`config.mk`:
```
export PLATFORM = ihp-sg13g2
export DESIGN_NAME = vga_px_arbiter
export DESIGN_NICKNAME = d
export VERILOG_FILES = /design/src/rtl/vga_px_arbiter.sv
export SDC_FILE = /design/constraint.sdc
export NUM_CORES = 1
export LEC_CHECK = 0
export BUFFER_PORTS_ARGS = -buffer_cell sg13g2_buf_4
export CAP_MARGIN = 20
export CORE_MARGIN = 24
export CORE_UTILIZATION = 23
export DETAILED_ROUTE_END_ITERATION = 8
export PLACE_DENSITY = 0.65
export SLEW_MARGIN = 20
export SYNTH_ARGS = -nofsm -noshare
export SYNTH_HDL_FRONTEND = slang
export SYNTH_SLANG_ARGS = --single-unit
```
`constraint.sdc`:
```
create_clock -name clk -period 1.4 [get_ports clk]
set_clock_uncertainty 0.1 [all_clocks]
set_input_delay 0.28 -clock clk [delete_from_list [all_inputs] [get_ports clk]]
set_output_delay 0.28 -clock clk [all_outputs]
set_load 0.05 [all_outputs]
```
`src/rtl/vga_px_arbiter.sv`:
```
// Arbitrates two pixel-write requesters onto one pixel master: 1-cycle grant latency, slave stalls pass straight back to the granted requester.
// Round-robin when both request; define VGA_PX_ARB_FIXED_PRIO_EN to always favour port 0 instead.
module vga_px_arbiter #(
    parameter int ADDR_W = 32,
    parameter int DATA_W = 16
) (
    input  logic              clk,
    input  logic              reset,
    input  logic [ADDR_W-1:0] r0_address,
    input  logic              r0_write,
    input  logic [DATA_W-1:0] r0_writedata,
    output logic              r0_waitrequest,
    input  logic [ADDR_W-1:0] r1_address,
    input  logic              r1_write,
    input  logic [DATA_W-1:0] r1_writedata,
    output logic              r1_waitrequest,
    output logic [ADDR_W-1:0] vga_px_address,
    output logic              vga_px_write,
    output logic [DATA_W-1:0] vga_px_writedata,
    input  logic              vga_px_waitrequest,
    output logic [1:0]        grant_export,
    output logic [7:0]        xfer_count
);

    typedef enum logic [1:0] {
        IDLE   = 2'd0,
        GRANT0 = 2'd1,
        GRANT1 = 2'd2
    } state_t;

    state_t     state_q;
    logic [1:0] grant_q;
    logic [7:0] xfer_count_q;
    logic       pick1;

`ifdef VGA_PX_ARB_FIXED_PRIO_EN
    assign pick1 = ~r0_write;
`else
    logic last_grant_q;

    assign pick1 = (r0_write & r1_write) ? ~last_grant_q : ~r0_write;
`endif

    // last_grant tracks every winner, so a port stalled behind a foreign transfer wins the next tie.
    always_ff @(posedge clk or posedge reset) begin
        if (reset) begin
            state_q      <= IDLE;
            grant_q      <= 2'b00;
            xfer_count_q <= 8'd0;
`ifndef VGA_PX_ARB_FIXED_PRIO_EN
            last_grant_q <= 1'b1;
`endif
        end else begin
            case (state_q)
                IDLE: begin
                    if (r0_write | r1_write) begin
                        if (pick1) begin
                            state_q <= GRANT1;
                            grant_q <= 2'b10;
                        end else begin
                            state_q <= GRANT0;
                            grant_q <= 2'b01;
                        end
`ifndef VGA_PX_ARB_FIXED_PRIO_EN
                        last_grant_q <= pick1;
`endif
                    end
                end
                GRANT0: begin
                    if (!r0_write || !vga_px_waitrequest) begin
                        state_q <= IDLE;
                        grant_q <= 2'b00;
                        if (r0_write) begin
                            xfer_count_q <= xfer_count_q + 8'd1;
                        end
                    end
                end
                GRANT1: begin
                    if (!r1_write || !vga_px_waitrequest) begin
                        state_q <= IDLE;
                        grant_q <= 2'b00;
                        if (r1_write) begin
                            xfer_count_q <= xfer_count_q + 8'd1;
                        end
                    end
                end
                default: begin
                    state_q <= IDLE;
                    grant_q <= 2'b00;
                end
            endcase
        end
    end

    always_comb begin
        vga_px_address   = '0;
        vga_px_write     = 1'b0;
        vga_px_writedata = '0;
        r0_waitrequest   = 1'b1;
        r1_waitrequest   = 1'b1;
        case (state_q)
            GRANT0: begin
                vga_px_address   = r0_address;
                vga_px_write     = r0_write;
                vga_px_writedata = r0_writedata;
                r0_waitrequest   = vga_px_waitrequest;
            end
            GRANT1: begin
                vga_px_address   = r1_address;
                vga_px_write     = r1_write;
                vga_px_writedata = r1_writedata;
                r1_waitrequest   = vga_px_waitrequest;
            end
            default: ;
        endcase
    end

    assign grant_export = grant_q;
    assign xfer_count   = xfer_count_q;

endmodule

```
; ---- After elaboration in Yosys (flattened, before gate mapping)
; Index checks and enable logic that the tools add are counted.
[op_classes]
addsub = 1
eq_ne = 7
n_mux = 16
bitwise = 4
n_reduce_logical = 10
[op_table]
columns = cell, n
row1 = 32-bit case mux with 2 select lines, 1
row2 = 8-bit 2-to-1 mux, 4
row3 = 16-bit case mux with 2 select lines, 1
row4 = 8-bit case mux with 2 select lines, 1
row5 = 2-bit inequality test (second input constant), 5
row6 = 8-bit by 1-bit adder with 8-bit output (second input constant), 1
row7 = 2-bit 2-to-1 mux, 4
row8 = 2-bit case mux with 3 select lines, 1
row9 = 5-bit AND reduction, 1
row10 = 1-bit zero test, 3
row11 = 1-bit 2-to-1 mux, 3
row12 = 3-bit AND reduction, 1
row13 = 2-bit by 1-bit == test with 1-bit output (second input constant), 1
row14 = 2-bit == test (second input constant), 1
row15 = 2-bit zero test, 1
row16 = 1-bit logical OR, 2
row17 = 1-bit inverter, 2
row18 = 1-bit case mux with 2 select lines, 1
row19 = 2-bit AND reduction, 1
row20 = 2-bit nonzero test, 1
row21 = 1-bit AND, 1
row22 = 1-bit bitwise OR, 1
[word_totals]
regBits = 11
inputBits = 101
output_inout_bits = 61
wordCells = 41

; ---- Longest topological paths before layout
; Gate-level depths: netlist of run 1.
[depth]
depth_word = 5
mapped_depth = 6
mapped_depth_nobuf = 4

; ---- Worst setup path before layout of run 1
; OpenSTA, ideal clock, no wires.
[synth_path]
kind = register -> output
start = register grant_export[1] (netlist name)
end = output r1_waitrequest
t_arrival_ns = 1.077
setup_slack_ns = -0.057
path_stages_with_launch = 6
path_buffers = 2
path_cell_list = dfrbpq_1 -> inv_1 -> nor2_2 -> buf_2 -> buf_8 -> nand2b_1
[synth_lines]
columns = item, line
row1 = to (decl), 16  ; output logic r1_waitrequest,

==> results of run 1 <==
## sequential cells by signal (all words and copies together) (netlist names)
signal,count
xfer_count,8
grant_export,2
last_grant_q,1
## cell usage after synthesis (2+ instances only)
library cell	count
a21oi_1	2
a22oi_1	48
nor3_1	2
nand2_1	5
nor2_1	2
nand3b_1	3
buf_1	5
nor2b_1	3
xnor2_1	6
inv_1	52
dfrbpq_1	11
nand3_1	2
xor2_1	2
buf_2	4
## metal layers
metal   vias up  part of all wire  GRT usage
Metal2      747              0.53      0.157
Metal5        -           0.00029          0
Metal3       14              0.47      0.123
Metal4        2            0.0072          0
Metal1      905                 -          -
## metrics by stage
step | setup slack (ns) | power [mW] | hold WS [ns] | area (um^2)
floorplan | 0.0722 | 1.60 | 0.214 | 1830
global placement | 0.126 | 2.42 | 0.174 | 4340
detailed placement | 0.0815 | 2.42 | 0.181 | 4340
CTS | 0.00289 | 2.64 | 0.168 | 4510
global route | -0.0699 | 3.13 | 0.164 | 5040
finish | 0.0237 | 3.00 | 0.168 | 5040
## power by group
| part | internal [mW] | total (mW) | switching (mW) |
|---|---|---|---|
| combinational | 1.10 | 2.24 | 1.14 |
| sequential | 0.546 | 0.603 | 0.0573 |
| clock | 0.0810 | 0.152 | 0.0705 |
| total | 1.73 | 3.00 | 1.27 |
## cell families after synthesis
family,count (synthesis),share of synthesized area
flops,11,0.295
simple gates,23,0.120
xor+xnor,8,0.0635
compound gates,53,0.314
buf+inv,62,0.207
## worst min path at each step
stage | endpoint | slack, ns
floorplan | last_grant_q | 0.21
global placement | xfer_count[7] | 0.17
detailed placement | xfer_count[7] | 0.18
CTS | grant_export[1] | 0.17
global route | grant_export[1] | 0.16
finish | grant_export[1] | 0.17
## area by class of cell
| class | count | area, um^2 | share of cell area |
|---|---|---|---|
| clock buffer | 3 | 43.5 | 0.00864 |
| clock inverter | 1 | 5.44 | 0.00108 |
| inverter | 52 | 287 | 0.0569 |
| multi-input combinational | 84 | 913 | 0.181 |
| sequential | 11 | 543 | 0.108 |
| timing repair buffer | 192 | 3250 | 0.645 |
## repair_timing
| action | 4_1_cts | 5_1_grt |
|---|---|---|
| cloned | 0 | 0 |
| pin swaps | 1 | 32 |
| setup buffers | 8 | 4 |
| setup endpoints to repair | 43 | 48 |
| gates resized for setup | 10 | 55 |
==> flow_metrics.tcl, run 1 <==
set metrics [dict create \
    worst_ep_required_time_ns 1.02 \
    tns_ns 0 \
    root_buffer "buf_4" \
    yosys-top-cells-area "dfrbpq_1 29%, a22oi_1 28%, inv_1 15%" \
    final_common_cell "buf_4" \
    clk_latency_ns 0.17 \
    metal3_length_mm 4.90 \
    hold_viol_final 0 \
    clkTransAtPathRegs_ns 0.04 \
    path_delay_family "buffers and inverters" \
    drv_slew 0 \
    fmax_ghz 0.727 \
    cap_viol_max_count 0 \
    grt_use_total 0.0693 \
    vias_per_cell 4.86 \
    die_area_um2 18800 \
    crit_chain "inv_1 > nor2_2 > buf_2 > buf_2 > a22oi_1 > inv_1 > buf_8" \
    fin_crit_ns 1.38 \
    start_kind "register" \
    instances_no_fill 343 \
    yosysUniqueCellTypes 24 \
    wl_metal2_mm 5.53 \
    slew-limit-headroom 0.941 \
    metal4_length_um 76 \
    netlist_instances 157 \
    die_width_um 137 \
    htreeDepth 1 \
    cp_max_fo 4 \
    area_delta_synth_final_pct 175 \
    layout_common_cells "125 x buf_4, 54 x buf_8, 51 x inv_1" \
    first_pass_iters 4 \
    critPathSlowestCell "dfrbpq_2" \
    r2r-end "xfer_count[5]" \
    path_class "register to output port" \
    core_area_um2 7380 \
    ys.flop_type "dfrbpq_1" \
    fillers 363 \
    grt_setup_unrepaired "true" \
    clkSinkCount 11 \
    fin_nets 445 \
    setup_viol 0 \
    cts_buffers 3 \
    synth_seq_area_share 0.295 \
    synthesis.area_um2 1830 \
    status "finished clean" \
    place_congestion 0.610 \
    grt_pass1_wl_mm 14.4 \
    n_tap_cell 0 \
    drc_errors 0 \
    postSynthAreaPerCell_um2 11.7 \
    endpoint_kind "output port" \
    cpPeakStageDelay_ns 0.20 \
    drive_above_1_share 0.566 \
    grt-ovfl-total 0 \
    vias 1668 \
    wire_per_inst_um 30.6 \
    cp.arrival_ns 1.00 \
    cts_tree "built" \
    dp_hpwl_mm 9.14 \
    r2r_slack_ns 0.23 \
    io_pins 162 \
    drt_iter0_drc 87 \
    die_h_um 137 \
    reg2regPathDepth 6 \
    worstSetupEndpoint "vga_px_address[8]" \
    powerDensity_nw_per_um2 595 \
    clockBufferDepth 2 \
    p_leak_nw 221 \
    row_count 22 \
    antenna_found_initial 0 \
    fin_crit_sh 0.983 \
    yosys.area.top_type_share 0.295 \
    place_inst 327 \
    hold_path_depth 2 \
    grt_pass1_vias 1820 \
    port-buffer-count 161 \
    yosys_register_bits 11 \
    cp_num_buf_inv 5 \
    syn_nets 258 \
    path_depth 7 \
    synth_top_area_cell "dfrbpq_1" \
    initial_core_util 0.248 \
    antenna_left 0 \
    drv_fanout 0 \
    vdd_drop_max_v 0.00672 \
    worstMarginPinSlew_ns 0.148 \
    r2r_start "grant_export[0]" \
    antenna_cells 0 \
    holdCritPathClass "input port to register" \
    grt_max_degree 9 \
    cts_hold_buf 0 \
    crit_path_start "grant_export[1]" \
    yosysWarnings 1 \
    wirelength_mm 10.5 \
    post-route-util 0.682 \
    hold_start "r0_write" \
]
Power figures use the tool's default switching activity.
==> run 2, diff against run 1 <==
--- a/config.mk
+++ b/config.mk
@@ -10,7 +10,7 @@
 export CORE_MARGIN = 24
 export CORE_UTILIZATION = 23
 export DETAILED_ROUTE_END_ITERATION = 8
-export PLACE_DENSITY = 0.65
+export PLACE_DENSITY = 0.67
 export SLEW_MARGIN = 20
 export SYNTH_ARGS = -nofsm -noshare
 export SYNTH_HDL_FRONTEND = slang
==> constraint.sdc (replaced) <==
create_clock -name clk -period 1.12 [get_ports clk]
set_clock_uncertainty 0.1 [all_clocks]
set_input_delay 0.224 -clock clk [delete_from_list [all_inputs] [get_ports clk]]
set_output_delay 0.224 -clock clk [all_outputs]
set_load 0.05 [all_outputs]
==> flow_metrics.tcl, run 2 (synthesis gave the netlist of run 1 again) <==
set metrics [dict create \
    status "finished, violations left" \
    violations "setup timing" \
    io_pins 162 \
    instances_no_fill 348 \
    r2r_start "grant_export[0]" \
    drv_slew 0 \
    drive_above_1_share 0.672 \
    die_h_um 137 \
    worstMarginPinSlew_ns 0.203 \
    start_kind "register" \
    first_pass_iters 4 \
    clockBufferDepth 2 \
    vias 1675 \
    reg2regPathDepth 8 \
    place_inst 330 \
    final_area_um2 5370 \
    fin_nets 450 \
    cp_max_fo 7 \
    p_leak_nw 207 \
    metal3_length_mm 4.93 \
    vias_per_cell 4.81 \
    largest_reg_flops 8 \
    clk_latency_ns 0.17 \
    cts_tree "built" \
    endpoint_kind "output port" \
    fmax_ghz 0.783 \
    dp_hpwl_mm 9.09 \
    fin_crit_ns 1.28 \
    hold_viol_final 0 \
    grt-ovfl-total 0 \
    grt_pass1_wl_mm 15.4 \
    grt_use_total 0.0737 \
    final_common_cell "buf_4" \
    powerDensity_nw_per_um2 741 \
    port-buffer-count 161 \
    wl_metal2_mm 5.56 \
    holdCritPathClass "input port to register" \
    clkSinkCount 11 \
    grt_pass1_vias 1843 \
    crit_path_start "grant_export[0]" \
    wirelength_mm 10.6 \
    fin_crit_sh 1.14 \
    r2r-end "xfer_count[6]" \
    path_class "register to output port" \
    layout_common_cells "116 x buf_4, 57 x buf_8, 48 x a22oi_1" \
    cts_hold_buf 0 \
    setup_viol 56 \
    metal4_length_um 104 \
    die_area_um2 18800 \
    grt_max_degree 9 \
    cap_viol_max_count 0 \
    cp.arrival_ns 0.95 \
    antenna_left 0 \
    vdd_drop_max_v 0.00816 \
    r2r_slack_ns -0.06 \
    place_ws_ns -0.139 \
    antenna_cells 0 \
    drv_fanout 0 \
    die_width_um 137 \
    worst_hold_slack_ns 0.106 \
    worstSetupEndpoint "vga_px_writedata[6]" \
    clkTransAtPathRegs_ns 0.04 \
    worst_slack_ns -0.157 \
    worst_ep_required_time_ns 0.80 \
    tns_ns -6.41 \
    initial_core_util 0.248 \
    area_delta_synth_final_pct 193 \
    root_buffer "buf_4" \
    n_tap_cell 0 \
    antenna_found_initial 0 \
    dpl_cell_area_um2 4490 \
    cts_buffers 3 \
    drt_iter0_drc 74 \
    drc_errors 0 \
    place_congestion 0.612 \
    slew-limit-headroom 0.919 \
    grt_setup_unrepaired "true" \
    wire_per_inst_um 30.5 \
    htreeDepth 1 \
    row_count 22 \
    core_area_um2 7380 \
]
## run 2: timing repair
| action | 4_1_cts | 5_1_grt |
|---|---|---|
| setup buffers | 8 | 6 |
| pin swaps | 44 | 8 |
| gates resized for setup | 67 | 6 |
| setup endpoints to repair | 52 | 57 |
| hold endpoints to repair | 0 | 0 |
## run 2: power breakdown
group / total, mW / switching [mW] / internal [mW]
registers: 0.756 / 0.0736 / 0.683
logic: 3.04 / 1.49 / 1.55
clock network: 0.183 / 0.0814 / 0.101
total: 3.97 / 1.64 / 2.33
## run 2: cell type report
type | instances | area (um^2)
repair buffers | 197 | 3500
clock buffers | 3 | 43.5
flip-flops and latches | 11 | 543
fillers | 358 | 2020
inverters | 52 | 361
multi-input cells | 84 | 916
clock inverters | 1 | 5.44
## run 2: stage by stage
step                       util  power, mW
after floorplan               -       2.15
after global placement    0.606       3.11
after detailed placement  0.608       3.13
after CTS                 0.712       3.91
after global routing      0.727       4.15
final                     0.727       3.97
## run 2: worst max-delay path, cell delays in order (launching register included)
cell and delay [ns]:
dfrbpq_2 0.19, nor2b_2 0.12, buf_2 0.10, buf_8 0.09
buf_16 0.07, a22oi_1 0.08, inv_2 0.05, buf_8 0.09
## run 2: how the worst min path moves through the flow
| stage | startpoint | endpoint | slack (ns) | depth (start not counted) |
|---|---|---|---|---|
| after detailed placement | xfer_count[7] | xfer_count[7] | 0.18 | 1 |
| final | r0_write | grant_export[1] | 0.11 | 2 |
| after global routing | r0_write | grant_export[1] | 0.10 | 2 |
| after floorplan | r0_write | grant_export[1] | 0.20 | 1 |
| after CTS | r0_write | grant_export[1] | 0.10 | 2 |
| after global placement | xfer_count[7] | xfer_count[7] | 0.17 | 1 |
## run 2: metal layers
layer   global-route usage  part of all wire  up-vias
Metal1                   -                 -      918
Metal2               0.176              0.52      743
Metal3               0.124              0.47       14
Metal5                   0                 0        -
Metal4                   0            0.0098        0
==> run 3, diff against run 2 <==
--- a/config.mk
+++ b/config.mk
@@ -7,7 +7,6 @@
 export LEC_CHECK = 0
 export BUFFER_PORTS_ARGS = -buffer_cell sg13g2_buf_4
 export CAP_MARGIN = 20
-export CORE_MARGIN = 24
 export CORE_UTILIZATION = 23
 export DETAILED_ROUTE_END_ITERATION = 8
 export PLACE_DENSITY = 0.67
==> flow_metrics.tcl, run 3 (synthesis gave the netlist of run 1 again) <==
set metrics [dict create \
    status "finished, violations left" \
    violations "setup timing" \
    drc_errors 0 \
    crit_path_start "grant_export[0]" \
    fin_crit_sh 1.14 \
    wl_metal2_mm 4.58 \
    busiest_layer "Metal2" \
    place_congestion 0.594 \
    die_h_um 124 \
    crit_chain "nor2b_2 > buf_8 > buf_8 > a22oi_1 > inv_2 > buf_8" \
    crit_top_cell "buf_8" \
    drv_fanout 0 \
    grt_pass1_vias 1837 \
    worst_ep_required_time_ns 0.80 \
    clkTransAtPathRegs_ns 0.04 \
    cts_buffers 3 \
    metal4_length_um 78 \
    largest_reg_flops 8 \
    die_area_um2 15400 \
    dp_hpwl_mm 7.93 \
    switching_power_mw 1.60 \
    grt_use_total 0.0789 \
    clkPwrFrac 0.047 \
    critPathSlowestCell "dfrbpq_2" \
    initial_core_util 0.237 \
    instances_no_fill 347 \
    final_common_cell "buf_4" \
    wire_per_inst_um 26.6 \
    cpPeakStageDelay_ns 0.20 \
    antenna_cells 0 \
    cts_hold_buf 0 \
    worstMarginPinSlew_ns 0.182 \
    r2r_start "grant_export[0]" \
    die_width_um 124 \
    port-buffer-count 161 \
    metal3_length_mm 4.58 \
    first_pass_iters 4 \
    drive_above_1_share 0.669 \
    cp.arrival_ns 0.95 \
    setup_viol 57 \
    reg2regPathDepth 7 \
    pwr-share-comb 0.756 \
    n_tap_cell 0 \
    grt_pass1_wl_mm 13.6 \
    post-route-util 0.677 \
    layout_common_cells "118 x buf_4, 60 x buf_8, 48 x a22oi_1" \
    cp_max_fo 7 \
    io_pins 162 \
    row_count 23 \
    core_area_um2 7720 \
    endpoint_kind "output port" \
    antenna_left 0 \
    vias_per_cell 4.77 \
    place_inst 331 \
    htreeDepth 1 \
    grt-ovfl-total 0 \
    grt_use_metal3 0.140 \
    grtUsagemetal2 0.180 \
    fin_crit_ns 1.28 \
    grt_max_degree 9 \
    fin_nets 449 \
    hold_start "r0_write" \
    clkSinkCount 11 \
    worst_slack_ns -0.156 \
    holdCritPathClass "input port to register" \
    r2r_slack_ns -0.08 \
    vdd_drop_max_v 0.00803 \
    grt_setup_unrepaired "true" \
    vias 1656 \
    area_delta_synth_final_pct 186 \
    swShare 0.418 \
    clockBufferDepth 2 \
    slew-limit-headroom 0.927 \
    hold_viol_final 0 \
    antenna_found_initial 0 \
    clk_latency_ns 0.17 \
    intPower_mw 2.24 \
    cts_tree "built" \
    grtUsagemetal4 0 \
    drv_slew 0 \
    hold_path_depth 2 \
    fmax_ghz 0.784 \
    sequentialPowerShare 0.198 \
    drt_iter0_drc 58 \
    cap_viol_max_count 0 \
    path_class "register to output port" \
    root_buffer "buf_4" \
    wirelength_mm 9.24 \
    powerDensity_nw_per_um2 735 \
    tns_ns -6.55 \
    start_kind "register" \
    p_leak_nw 235 \
]
==> run 3: final cells by class <==
| class | instances | area [um^2] |
|---|---|---|
| clock inverter | 1 | 5.44 |
| multi-input combinational | 84 | 916 |
| fill | 376 | 2490 |
| sequential | 11 | 543 |
| clock buffer | 3 | 43.5 |
| timing repair buffer | 196 | 3360 |
| inverter | 52 | 363 |
==> run 3: worst paths after layout <==
check                                 endpoint
setup / recovery           vga_px_writedata[5]
hold reg to reg                  xfer_count[7]
setup reg to reg                 xfer_count[4]
hold / removal                 grant_export[1]
min in group asynchronous        xfer_count[5]
max in group asynchronous      grant_export[1]
==> run 3: power groups by stage <==
stage               sequential, mW  clock [mW]  combinational [mW]
floorplan                    0.901           0                1.25
global placement             0.767           0                2.32
detailed placement           0.772           0                2.32
CTS                          0.762       0.184                2.82
global route                 0.777       0.197                3.03
finish                       0.759       0.179                2.90
==> run 3: timing repair <==
action,in CTS,in global routing
pin swaps,21,21
setup buffers,11,2
endpoints found under the setup margin,52,58
endpoints found under the hold margin,0,0
gates resized for setup,56,12
==> run 3: metal layers <==
layer	vias to the layer above	part of all wire
Metal4	0	0.0084
Metal5	-	0
Metal1	917	-
Metal2	724	0.50
Metal3	15	0.50
==> run 3: metrics by stage <==
stage,total power [mW],setup WS [ns],cell area [um^2],hold slack [ns]
2_1_floorplan,2.15,-0.0397,2040,0.195
3_3_place_gp,3.08,0.00534,4470,0.176
3_5_place_dp,3.10,-0.00572,4470,0.177
4_1_cts,3.76,-0.166,5110,0.102
5_1_grt,4.01,-0.231,5230,0.116
6_report,3.84,-0.156,5230,0.108
==> run 3: critical path, delay by kind of cell (launching register included) <==
kind                   cells  cell delay, ns
buffers and inverters      4            0.35
and+or+nand+nor            1            0.15
AOI/OAI and AO/OA          1            0.08
DFF                        1            0.20
